File: config.mk
export PLATFORM = ihp-sg13g2
export DESIGN_NAME = idex_latch
export DESIGN_NICKNAME = d
export VERILOG_FILES = /design/src/rtl/idex_latch.sv
export SDC_FILE = /design/constraint.sdc
export NUM_CORES = 1
export LEC_CHECK = 0
export BUFFER_PORTS_ARGS = -buffer_cell sg13g2_buf_4
export CORE_AREA = 20 20 225 228
export DETAILED_ROUTE_END_ITERATION = 7
export DIE_AREA = 0 0 245 248
export PLACE_DENSITY = 0.6
export SLEW_MARGIN = 20
export SYNTH_ARGS = -nofsm -noshare
export SYNTH_HDL_FRONTEND = slang
export SYNTH_SLANG_ARGS = --single-unit
File: constraint.sdc
create_clock -name CLK -period 1.98 [get_ports CLK]
set_clock_uncertainty 0.05 [all_clocks]
set_input_delay 0.099 -clock CLK [delete_from_list [all_inputs] [get_ports CLK]]
set_output_delay 0.099 -clock CLK [all_outputs]
set_load 0.1 [all_outputs]
File: src/rtl/idex_latch.sv
// ID/EX pipeline latch with bubble insertion, one-shot jump
// resolution pulse and a saturating held-in-EX stall counter.
module idex_latch #(
  parameter int STALL_W = 16
) (
  input  logic               CLK,
  input  logic               RST,
  input  logic               IDEX_enable,
  input  logic               IDEX_flush,
  input  logic               id_valid,
  input  logic [31:0]        id_pc,
  input  logic [31:0]        id_instr,
  input  logic [31:0]        id_rdat1,
  input  logic [31:0]        id_rdat2,
  input  logic [31:0]        id_imm,
  input  logic [4:0]         id_rs,
  input  logic [4:0]         id_rt,
  input  logic [4:0]         id_wsel,
  input  logic [5:0]         id_op,
  input  logic               id_RegWr,
  input  logic               id_MemRead,
  input  logic               id_MemWrite,
  input  logic               id_jump,
  output logic               ex_valid,
  output logic [31:0]        ex_pc,
  output logic [31:0]        ex_instr,
  output logic [31:0]        ex_rdat1,
  output logic [31:0]        ex_rdat2,
  output logic [31:0]        ex_imm,
  output logic [4:0]         ex_wsel,
  output logic               ex_RegWr,
  output logic               ex_MemRead,
  output logic               ex_MemWrite,
  output logic [4:0]         IDEX_Rs,
  output logic [4:0]         IDEX_Rt,
  output logic [5:0]         ex_op,
  output logic               JumpFlush,
  output logic [STALL_W-1:0] stall_cnt
);

  logic exJump;
  logic fired;
  logic doLoad;
  logic loadReal;
  logic isHold;
  logic stallSat;

  // A new entry arrives on reset, flush or enable; only an
  // un-flushed, valid enable outside reset brings real contents.
  always_comb begin
    doLoad   = RST | IDEX_flush | IDEX_enable;
    loadReal = ~RST & ~IDEX_flush & IDEX_enable & id_valid;
    isHold   = ~doLoad;
    stallSat = &stall_cnt;
  end

  // Pulse only in the first cycle a jump sits in EX.
  assign JumpFlush = ex_valid & exJump & ~fired;

  // Entry register: capture ID values or a zeroed bubble.
  always_ff @(posedge CLK) begin
    if (doLoad) begin
      if (loadReal) begin
        ex_valid    <= 1'b1;
        ex_pc       <= id_pc;
        ex_instr    <= id_instr;
        ex_rdat1    <= id_rdat1;
        ex_rdat2    <= id_rdat2;
        ex_imm      <= id_imm;
        ex_wsel     <= id_wsel;
        ex_RegWr    <= id_RegWr;
        ex_MemRead  <= id_MemRead;
        ex_MemWrite <= id_MemWrite;
        IDEX_Rs     <= id_rs;
        IDEX_Rt     <= id_rt;
        ex_op       <= id_op;
        exJump      <= id_jump;
      end else begin
        ex_valid    <= 1'b0;
        ex_pc       <= '0;
        ex_instr    <= '0;
        ex_rdat1    <= '0;
        ex_rdat2    <= '0;
        ex_imm      <= '0;
        ex_wsel     <= '0;
        ex_RegWr    <= 1'b0;
        ex_MemRead  <= 1'b0;
        ex_MemWrite <= 1'b0;
        IDEX_Rs     <= '0;
        IDEX_Rt     <= '0;
        ex_op       <= '0;
        exJump      <= 1'b0;
      end
    end
  end

  // Fired flag remembers a pulse until the next entry loads.
  always_ff @(posedge CLK) begin
    if (doLoad) begin
      fired <= 1'b0;
    end else begin
      fired <= fired | JumpFlush;
    end
  end

  // Count held valid cycles, saturating; flush+enable is no stall.
  always_ff @(posedge CLK) begin
    if (RST) begin
      stall_cnt <= '0;
    end else if (isHold && ex_valid && !stallSat) begin
      stall_cnt <= stall_cnt + 1'b1;
    end
  end

endmodule

# After elaboration in Yosys (flattened, before gate mapping)
# Index checks and enable logic that the tools add are counted.
[totals]
regBits = 203
in_bits = 190
elab_cells = 34
[op_classes]
addsub = 1
n_mux = 1
n_bitwise = 12
reduce_logical = 4
[ops]
columns = ["operator", "n"]
rows = [
  ["$add 16x1->16 const B", 1],
  ["$reduce_and 16->1", 1],
  ["$and 1x1->1", 5],
  ["$not 1->1", 4],
  ["$or 1x1->1", 3],
  ["$logic_and 1x1->1", 2],
  ["$logic_not 1->1", 1],
  ["$mux 1", 1],
]

# Depth between registers and ports, before layout
# Gate-level depths: netlist (run 1).
[logic_depth]
depth_word = 5
depth_mapped = 7
ltp_nobuf = 4

# Worst setup path before layout (run 1)
# OpenSTA, ideal clock, no wires.
[synth_path]
path_kind = "reg-to-reg"
start = "register ex_valid"
end = "register stall_cnt[14]"
setup_time_ns = 0.139
t_arrival_ns = 1.325
required_ns = 1.791
path_slack_ns = 0.465
path_stages_with_launch = 8
period_less_slack_ns = 1.515
cell_sequence = "dfrbpq_1 buf_8 and3_1 buf_4 and3_1 buf_2 nand4_1 a221oi_1"
[synth_between]
elab_chain_len = 2
[synth_lines]
columns = ["item", "line_no", "source"]
rows = [
  ["start: declaration", "24", "output logic ex_valid,"],
  ["start signal: assignment", "64", "ex_valid <= 1'b1;"],
  ["start signal: assignment", "79", "ex_valid <= 1'b0;"],
  ["$logic_and 1x1->1 (2 in a row)", "110", "end else if (isHold && ex_valid && !stallSat) begin"],
  ["end signal: assignment", "111", "stall_cnt <= stall_cnt + 1'b1;"],
  ["end: declaration", "38", "output logic [STALL_W-1:0] stall_cnt"],
]
# No other way between the ends.
# A chain may end at the register's enable or synchronous reset.

# Final worst setup path (run 1)
[layout_path]
start = "register stall_cnt[6]"
end = "register stall_cnt[6]"
[layout_between]
elab_chain_len = 3
[layout_lines]
columns = ["item"]
rows = [
  ["parallel branches: the longest is 3 deep, another holds $add 16x1->16"],
]
# Several ways; the timed one is not identified.

==> summary by stage, run 1 <==
Timing
Setup violations remaining at the end of the flow were counted as 0. The final count of hold timing violations is 0. The worst slew margin relative to its limit is 87.0%. The worst path in the final design needs a cycle of 1.42 ns, including I/O delays and setup. Based on the critical path, the design can be clocked at up to 704 MHz. The max-fanout violation count was 0. After routing, the total negative slack on setup checks comes to 0 ns. After layout, the worst setup slack is 0.560 ns.

Setup repair after global routing left no endpoint under its margin. The number of max-slew violations in the final report was 0. The worst path uses 71.7% of the clock period. The worst slack on hold paths is 0.0934 ns. At the pin with the least slew margin, the transition time is 0.325 ns.

Synth
The count of unique library cells instantiated by Yosys is 28. The proportion of synthesized chip area in sequential cells is 68.9%. The summed instance area of the synthesized netlist is 14,400 um2.

Counting flops and latches in the post-synthesis netlist gives 203. For this run, the number of Yosys warnings is 1. Averaged over all synthesized cells, the footprint is 20.1 um2. The top flip-flop cell by instance count after synthesis is sg13g2_dfrbpq_1. The library cell with the largest summed area after synthesis is sg13g2_dfrbpq_1. The commonest cells after synthesis are 203 x sg13g2_dfrbpq_1, 190 x sg13g2_inv_1, 185 x sg13g2_a22oi_1. After synthesis, the cell types taking the most area are sg13g2_dfrbpq_1 69%, sg13g2_a22oi_1 14%, sg13g2_inv_1 7.2%. Synthesis produced 719 cells. The proportion of netlist area held by the largest area contributor is 68.9%. In the post-synthesis netlist, the cell with the most instances is sg13g2_dfrbpq_1.

Floorplan
The area inside the core boundary is 41,700 um2. The starting utilization of the core area is 34.6%. During I/O placement, the number of pins put on the boundary was 392. Measured along the y axis, the die boundary spans 248 um. The number of placement rows is 54. The floorplan step defined a die boundary enclosing 60,800 um2. The tap cell instance count is 0. In this run the horizontal extent of the chip is 245 um.

Clocking
The clock-pin slew of the registers on the worst-case setup and hold paths is 0.03 ns. The post-CTS repair timing setup buffer count is 0. At the later pin of the worst-skew pair, clock insertion delay measures 0.30 ns. In this run the clock root is driven by a sg13g2_buf_8. The number of clock sinks is 203. The number of buffers created by CTS is 31. Gates resized during post-CTS repair numbered 0. CTS built an H-tree with a depth of 2. The TritonCTS clock tree is built.

The maximum number of buffers from clock root to sink is 3. The number of hold buffers added after CTS was 185.

Finish
The area growth from synthesis to layout is 80.3%. 0 antenna diodes ended up in the layout. Once layout is done, the placed cells without fillers occupy 26,000 um2. The fraction of layout instances using a drive strength above 1 is 28.4%. Once layout is complete, the utilization of the core stands at 62.4%. For this run, the post-layout net count is 1,740. The finished layout holds 1,551 standard cells, fillers aside.

Place
In this run the cell area measured after placement is 21,600 um2. The instance count after placement with tap cells included is 1,332. Detailed placement ended at an HPWL of 34,100 um. The last weighted congestion value of the routability-driven placer is 0.644. The worst slack at placement is 0.563 ns. The count of buffers added on input and output ports is 391.

Drt
The post-detailed-route via-to-cell ratio is 4.98. The wire length on Metal2 is 23,800 um. The via count is 7,723. Summed over all nets, wire length on Metal3 after detailed routing comes to 19,700 um. The final layout contains routed wiring with a total length of 44,400 um. The first detailed-routing pass ran for 4 iterations.

The total length of routed Metal4 wires is 868 um. For this run, design rule violations remaining after detail routing come to 0. The wire length per cell after detailed routing is 28.6 um. For this block, the initial DRC count from the detailed router was 398. The final antenna-violating net count is 0.

Critical path
The capture point of the critical path is stall_cnt[6]. The setup slack of the worst register-to-register path is 0.56 ns. The reg-to-reg startpoint is stall_cnt[6]. The launch point of the critical path is stall_cnt[6].

STA puts the critical path data required time at 2.11 ns. The critical path capture point type is a flip-flop. The worst register-to-register path ends at stall_cnt[6]. The number of cells on the worst reg-to-reg path is 5. The nature of the critical path startpoint is a flip-flop. By startpoint and endpoint, the worst setup path is classified as flip-flop to flip-flop. Data arrives at the worst endpoint at 1.55 ns. Of all nets on the critical path, the largest fanout is 8.

Min path
The worst hold path begins at RST. The tightest min-delay check is of the input pin to flip-flop type.

Run
Across the run, the number of max-cap violations was 0.

Global routing
The total track usage is 9.53%. The pin count of the biggest net entering global routing is 9. The wire length of the first global-routing pass is 65,400 um. The initial antenna violation count is 0. The number of global-route vias before repair is 8,370. The residual overflow from global routing is 0.

Power and ir drop
The analysis attributes to cell leakage a power of 1240 nW. Across the VDD grid, the largest voltage drop is 0.00849 V. Overall power consumption after layout is estimated at 10.1 mW. The power density over the cells is 390 nW/um2.

Status
The flow ran to the end, and the final reports show no timing, DRC or antenna violations.
-- flip-flops by register name (all words and copies together) (netlist names) --
| name | cells |
|---|---|
| stall_cnt | 16 |
| ex_RegWr | 1 |
| ex_pc | 32 |
| ex_imm | 32 |
| ex_MemRead | 1 |
| fired | 1 |
| ex_wsel | 5 |
| IDEX_Rs | 5 |
| ex_rdat1 | 32 |
| ex_op | 6 |
| ex_valid | 1 |
| exJump | 1 |
| IDEX_Rt | 5 |
| ex_MemWrite | 1 |
| ex_instr | 32 |
| ex_rdat2 | 32 |
-- worst min-delay path by stage --
| stage | cells after the start | slack, ns | endpoint |
|---|---|---|---|
| 2_1_floorplan | 2 | 0.16 | IDEX_Rs[0] |
| 3_3_place_gp | 2 | 0.22 | fired |
| 3_5_place_dp | 3 | 0.23 | ex_rdat1[30] |
| 4_1_cts | 3 | 0.08 | stall_cnt[6] |
| 5_1_grt | 3 | 0.08 | stall_cnt[6] |
| 6_report | 3 | 0.09 | stall_cnt[6] |
-- cells in the final DEF, fill, tap and decap left out, drive strengths merged, types with 3 or more instances in the layout --
cell type,instances
inv,190
and4,3
a22oi,185
and3,5
a21oi,13
dfrbpq,203
nand2,5
nor2b,8
nor2,5
nand3,5
o21ai,9
tiehi,203
dlygate4sd3,185
nor3,11
and2,4
nand2b,4
nand4,9
buf,498
-- power breakdown --
part | internal (mW) | switching, mW
combinational | 0.473 | 0.488
clock | 2.30 | 1.20
sequential | 5.65 | 0.0292
total | 8.42 | 1.72
-- layer usage --
metal,up-vias,share of wire (%),track usage (%)
Metal4,0,2.0,0.267
Metal2,3545,54,23.7
Metal5,-,0,0
Metal3,130,44,15.2
Metal1,4048,-,-
-- cell type report --
| cell class | count | area, um2 |
|---|---|---|
| Tie cell | 203 | 1470 |
| Inverter | 190 | 1030 |
| Sequential cell | 203 | 9940 |
| Multi-Input combinational cell | 272 | 2910 |
| Fill cell | 2011 | 15700 |
| Timing Repair Buffer | 649 | 9240 |
| Clock buffer | 34 | 1430 |
-- critical path, stage by stage (launching register included) --
cell	delay, ns
sg13g2_dfrbpq_1	0.25
sg13g2_nand4_1	0.24
sg13g2_nor3_2	0.34
sg13g2_buf_1	0.24
sg13g2_or3_2	0.14
sg13g2_a21oi_2	0.05
-- cell families (layout without fill, tap and decap cells) --
logic type             after synthesis  after routing  share of synthesized area [%]
AO/OA/AOI/OAI                      209            209                           15.6
buffers and inverters              243            873                           10.9
flip-flops                         203            203                           68.9
other                                1            203                         0.0503
AND/OR/NAND/NOR                     63             63                           4.51
(Power assumes the default switching activity.)
==> run 2: changes to the inputs <==
Clock period 1.98 ns to 1.37 ns, I/O delays scaled along.
==> summary by stage, run 2 (synthesized netlist as in run 1, its figures left out) <==
Global routing
The number of global-route vias before repair is 8,267 (-1.2%). The pin count of the biggest net entering global routing is 9 (unchanged). The total track usage came to 9.64% (+0.11 points). The residual overflow from global routing is 0 (unchanged). The initial antenna violation count is 0 (unchanged). The wire length of the first global-routing pass is 65,700 um (+0.37%).

Finish
The fraction of layout instances using a drive strength above 1 is 29.8% (+1.4 points). The net total in the final layout came to 1,749 (+0.52%). The diode insertion count for antenna repair was 0 (unchanged). Leaving out fill and tap cells, the most frequent cell in the layout is sg13g2_buf_4. The area growth from synthesis to layout is 81.6%. The number of fill cells is 1,982 (-1.4%). The library cells used most frequently in the layout, excluding fill and tap cells, are 394 x sg13g2_buf_4, 203 x sg13g2_tiehi, 192 x sg13g2_dfrbpq_1.

Timing
Setup repair after global routing left no endpoint under its margin. The final cycle utilization of the critical path is 87.8% (+16 points). The pin slew with the least headroom to its limit is 0.266 ns (-0.0589 ns). The worst slack on hold paths is 0.0479 ns (-0.0455 ns). The max-fanout violation count is 0 (unchanged).

The highest achievable clock rate is 832 MHz (+18%). The post-route minimum period came to 1.20 ns (-0.217 ns). The setup slack after layout was 0.167 ns (-0.393 ns).

The final count of hold timing violations is 0 (unchanged). The number of max-slew violations in the final report came to 0 (unchanged). The final-layout setup total negative slack came to 0 ns (unchanged). The worst slew margin relative to its limit was 89.4% (+2.3 points). The final count of negative-setup-slack endpoints came to 0 (unchanged).

Place
The worst slack at placement is 0.124 ns (-0.439 ns). The last weighted congestion value of the routability-driven placer is 0.633 (-1.6%). The count of buffers inserted at the top-level ports was 391 (unchanged).

The post-detailed-placement half-perimeter wirelength is 33,900 um (-0.34%).

Drt
The DRC marker count from the first detailed-route iteration came to 358 (-10%). The total length of routed Metal4 wires was 1550 um (+79%). The final antenna-violating net count is 0 (unchanged). The length of the first detailed-routing pass in iterations is 4 (unchanged). The wire length per cell after detailed routing is 29.0 um (+1.4%).

The wire length on Metal2 was 24,600 um (+3.6%). The Metal3 wire length is 19,100 um (-3.2%). The via count is 7,867 (+1.9%). The remaining routing DRC violations is 0 (unchanged). The post-detailed-route via-to-cell ratio is 5.04 (+1.3%). The routed wire length was 45,300 um (+2.0%).

Floorplan
The width of the die is 245 um (unchanged). The number of placement rows was 54 (unchanged). The y dimension of the die is 248 um (unchanged).

The die outline area is 60,800 um2 (unchanged). The boundary pin count is 392 (unchanged). The area inside the core boundary came to 41,700 um2 (unchanged). The starting utilization of the core area came to 34.6% (unchanged). The tap cell instance count is 0 (unchanged).

Status
The flow ran to the end, and the final reports show no timing, DRC or antenna violations.

Power and ir drop
The leakage power of the design is 1240 nW (-0.15%). The proportion of total power due to net switching was 17.2% (+0.22 points). The switching power total came to 2.53 mW (+47%). The internal power of the cells came to 12.2 mW (+45%). The power density over the cells was 561 nW/um2 (+44%). The clock share of power came to 34.7% (about the same). The part of the total power dissipated in combinational logic is 9.6% (about the same).

The peak ir drop on the vdd network came to 0.0150 V (+77%). The portion of total power attributed to sequential cells was 55.8% (-0.2 points).

Critical path
The maximum fanout count along the critical path is 7 (-1). The data arrival time of the worst path is 1.32 ns (-0.23 ns). The worst setup path is of the flip-flop to flip-flop kind. The nature of the critical path startpoint is a flip-flop.

The required time of the critical path is 1.49 ns (-0.62 ns). STA classifies the critical path endpoint as a flip-flop.

Clocking
The TritonCTS clock tree is built. The source-to-sink clock delay at the later pin of the worst-skew pair is 0.30 ns (about the same). The number of clock sinks is 203 (unchanged). The clock-pin slew of the registers on the worst-case setup and hold paths is 0.03 ns (about the same). The maximum number of buffers from clock root to sink is 3 (unchanged). The maximum level of the CTS H-tree is 2 (unchanged).

The number of instances resized during post-cts repair came to 0 (unchanged). The tree is rooted in a sg13g2_buf_8. The number of buffers created by CTS is 31 (unchanged).

Run
The number of violations of the max-capacitance limit was 0 (unchanged).

Min path
The min-delay analysis places its worst path in the category input pin to flip-flop.
## run 2: final timing paths
| check | from | to | slack (ns) | depth (start not counted) |
|---|---|---|---|---|
| worst max-delay path | stall_cnt[7] | stall_cnt[3] | 0.17 | 5 |
| worst min-delay path | RST | stall_cnt[6] | 0.05 | 3 |
| worst max register to register | stall_cnt[7] | stall_cnt[3] | 0.17 | 5 |
| worst min register to register | fired | fired | 0.24 | 2 |
## run 2: final cells by class
class	count	area, um2	area share, %
multi-input cells	272	2910	11.1
tie cells	203	1470	5.62
clock buffers	34	1430	5.47
inverters	190	1030	3.94
repair buffers	658	9400	35.9
flip-flops and latches	203	9960	38.0
## run 2: power by group through the flow
stage / logic [mW] / registers [mW] / clock network, mW
final: 1.41 / 8.21 / 5.10
after CTS: 1.39 / 8.20 / 5.17
after global routing: 1.48 / 8.21 / 5.37
after global placement: 1.02 / 8.27 / 0
after floorplan: 0.174 / 8.62 / 0
after detailed placement: 1.03 / 8.27 / 0
## run 2: per-stage QoR
step                      instances  utilization [%]  instance area (um2)  power [mW]
final                          1560             62.8                26200        14.7
after global routing           1560             62.8                26200        15.1
after CTS                      1560             62.8                26200        14.8
after detailed placement       1341             52.1                21800        9.30
after global placement         1341             52.1                21800        9.29
after floorplan                 921                -                15900        8.79
## run 2: what timing repair did
item	in CTS	in global routing
hold buffers	185	0
setup endpoints to repair	0	0
endpoints found under the hold margin	185	0
setup buffers	0	0
## run 2: worst max-delay path: stages (launching register included)
cell and delay [ns]:
sg13g2_dfrbpq_2 0.21, sg13g2_nand4_1 0.21, sg13g2_nor3_2 0.18, sg13g2_buf_1 0.19
sg13g2_a21oi_1 0.13, sg13g2_nor3_2 0.10
## run 2: per-layer routing
metal / global-route usage [%] / share of wire [%]
Metal4: 0.643 / 3.4
Metal3: 14.6 / 42
Metal5: 0 / 0
Metal2: 24.5 / 54
==> run 3: changes to the inputs <==
Settings changed: ABC_CLOCK_PERIOD_IN_PS set to 1370, CORE_AREA 20 20 225 228 to 20 20 249 206, DIE_AREA 0 0 245 248 to 0 0 269 226, SLEW_MARGIN 20 to not set.
==> summary by stage, run 3 (synthesized netlist as in run 1, its figures left out) <==
Drt
The via count is 7,729 (-1.8%). The final antenna-violating net count is 0 (unchanged). The post-detailed-route via-to-cell ratio is 4.94 (-2.1%). The remaining routing DRC violations is 0 (unchanged). The length of the first detailed-routing pass in iterations came to 4 (unchanged). The routed wire length came to 44,900 um (-0.69%). The DRC marker count from the first detailed-route iteration came to 300 (-16%). The wire length per cell after detailed routing is 28.7 um (-1.1%).

Finish
The number of fill cells was 1,993 (+0.55%). The commonest non-fill, non-tap cell in the layout is sg13g2_buf_4. The fraction of layout instances using a drive strength above 1 is 29.6% (-0.24 points). The library cells used most frequently in the layout, excluding fill and tap cells, are 392 x sg13g2_buf_4, 203 x sg13g2_tiehi, 192 x sg13g2_dfrbpq_1. The net total in the final layout is 1,755 (+0.34%). The diode insertion count for antenna repair is 0 (unchanged).

The post-route cell area is 26,300 um2 (+0.17%). From synthesis to final layout, the design area changed by 81.9%. The flip-flop and latch area is 9960 um2 (unchanged). The multi-input combinational cell area was 2910 um2 (unchanged).

Power and ir drop
The peak ir drop on the vdd network came to 0.00801 V (-47%). The switching power total was 2.47 mW (-2.4%). The portion of total power attributed to sequential cells is 56.0% (+0.2 points). The leakage power of the design came to 1220 nW (-2.0%).

The proportion of total power due to net switching was 16.9% (-0.34 points). The part of the total power dissipated in combinational logic is 9.6% (about the same). The internal power of the cells is 12.2 mW (about the same).

The power density over the cells is 558 nW/um2 (-0.56%). The clock share of power is 34.4% (-0.3 points).

Critical path
The count of buffer and inverter cells on the critical path is 1 (unchanged). STA classifies the critical path startpoint as a flip-flop. The worst setup path is of the flip-flop to flip-flop kind. The cell type of the slowest stage on the worst timing path is sg13g2_nor3_2.

The number of logic stages on the critical path including buffering is 5 (unchanged). The launch point of the critical path is stall_cnt[6]. The kind of cell with the highest combined delay along the critical path is simple AND/OR/NAND/NOR gates.

Traced cell by cell, the critical path runs through nand4_1 -> nor3_2 -> buf_1 -> or3_2 -> a21oi_2. The maximum fanout count along the critical path is 8 (+1). The setup slack of the worst register-to-register path is 0.14 ns (-0.02 ns).

The reg-to-reg startpoint is stall_cnt[6]. The most critical setup path has its endpoint at stall_cnt[6]. The worst setup path is captured at a flip-flop. The worst reg2reg path endpoint is stall_cnt[6].

The longest individual stage delay on the worst path came to 0.23 ns (+0.02 ns). The required time of the critical path came to 1.49 ns (about the same). The number of cells on the worst reg-to-reg path is 5 (unchanged). The data arrival time of the worst path was 1.35 ns (+0.03 ns).

Floorplan
The y dimension of the die is 226 um (-8.9%). The area inside the core boundary came to 41,500 um2 (-0.68%). The tap cell instance count is 0 (unchanged). The die outline area came to 60,800 um2 (about the same). The width of the die came to 269 um (+9.8%). The number of placement rows is 48 (-11%). The boundary pin count is 392 (unchanged). The starting utilization of the core area came to 34.8% (+0.24 points).

Timing
Setup repair after global routing left no endpoint under its margin. The final cycle utilization of the critical path was 89.5% (+1.7 points). The worst slew margin relative to its limit was 89.8% (+0.38 points).

The final count of hold timing violations is 0 (unchanged). The max-fanout violation count came to 0 (unchanged). The final count of negative-setup-slack endpoints is 0 (unchanged). The highest achievable clock rate is 815 MHz (-1.9%). The number of max-slew violations in the final report is 0 (unchanged). The post-route minimum period is 1.23 ns (+0.0236 ns).

The pin slew with the least headroom to its limit is 0.256 ns (-0.00959 ns). The final-layout setup total negative slack came to 0 ns (unchanged).

Clocking
TritonCTS built the clock tree. The clock-pin slew of the registers on the worst-case setup and hold paths is 0.03 ns (about the same). The number of clock sinks is 203 (unchanged). The maximum number of buffers from clock root to sink is 3 (unchanged). The root buffer cell chosen for the clock tree is sg13g2_buf_8. The source-to-sink clock delay at the later pin of the worst-skew pair is 0.29 ns (about the same). The maximum level of the CTS H-tree came to 2 (unchanged). The number of buffers created by CTS is 31 (unchanged). The post-CTS repair timing setup buffer count was 0 (unchanged).

Global routing
The residual overflow from global routing is 0 (unchanged). The initial antenna violation count is 0 (unchanged). The total track usage is 9.52% (-0.13 points). The number of global-route vias before repair is 8,476 (+2.5%).

The wire length of the first global-routing pass is 65,700 um (about the same). The pin count of the biggest net entering global routing is 9 (unchanged).

Status
The flow ran to the end, and the final reports show no timing, DRC or antenna violations.

Min path
The worst min-delay path category is input pin to flip-flop. The startpoint of the worst hold path is RST.

Place
The placement-stage cell area is 21,800 um2 (+0.20%). The post-detailed-placement half-perimeter wirelength came to 34,900 um (+2.8%). The count of buffers inserted at the top-level ports is 391 (unchanged).

The last weighted congestion value of the routability-driven placer is 0.625 (-1.3%).

Run
The number of violations of the max-capacitance limit is 0 (unchanged).
[run 3: worst register-to-register path: stages (launching register included)]
cell,delay (ns)
sg13g2_dfrbpq_2,0.22
sg13g2_nand4_1,0.21
sg13g2_nor3_2,0.23
sg13g2_buf_1,0.21
sg13g2_or3_2,0.13
sg13g2_a21oi_2,0.05
[run 3: power by group through the flow]
stage               clock [mW]  combinational [mW]  sequential [mW]
global route              5.35                1.48             8.21
finish                    5.05                1.40             8.21
global placement             0                1.02             8.27
detailed placement           0                1.03             8.27
floorplan                    0               0.174             8.62
CTS                       5.14                1.39             8.20
[run 3: metrics by stage]
| stage | hold WS (ns) | util [%] | power [mW] | instances | setup WS, ns |
|---|---|---|---|---|---|
| detailed placement | 0.196 | 52.6 | 9.30 | 1347 | -0.0904 |
| floorplan | 0.129 | - | 8.79 | 921 | 0.00764 |
| global route | 0.0730 | 63.3 | 15.0 | 1566 | 0.0352 |
| global placement | 0.192 | 52.6 | 9.29 | 1345 | 0.0416 |
| finish | 0.0660 | 63.3 | 14.7 | 1566 | 0.144 |
| CTS | 0.0504 | 63.3 | 14.7 | 1566 | 0.151 |
[run 3: per-layer routing]
layer / vias to the layer above / share of wire, % / global-route usage (%) / wire length, um
Metal1: 4079 / - / - / -
Metal2: 3546 / 53 / 23.0 / 23800
Metal3: 102 / 45 / 15.6 / 20400
Metal4: 2 / 1.7 / 0.220 / 762
Metal5: - / 0.016 / 0 / 7
[run 3: cell type report]
class,count,share of cell area [%]
Inverter,190,3.94
Multi-Input combinational cell,272,11.1
Tie cell,203,5.61
Clock buffer,34,5.46
Timing Repair Buffer,664,36.0
Sequential cell,203,37.9
[run 3: repair_timing]
action | 4_1_cts | 5_1_grt
hold buffers | 185 | 0
hold endpoints to repair | 185 | 0
gates resized for setup | 0 | 0
[run 3: worst min-delay path by stage]
stage | end | slack [ns] | depth (start not counted)
detailed placement | ex_rdat1[0] | 0.20 | 3
global route | stall_cnt[14] | 0.07 | 3
floorplan | IDEX_Rs[0] | 0.13 | 2
global placement | ex_rdat2[6] | 0.19 | 3
finish | stall_cnt[12] | 0.07 | 3
CTS | stall_cnt[12] | 0.05 | 3
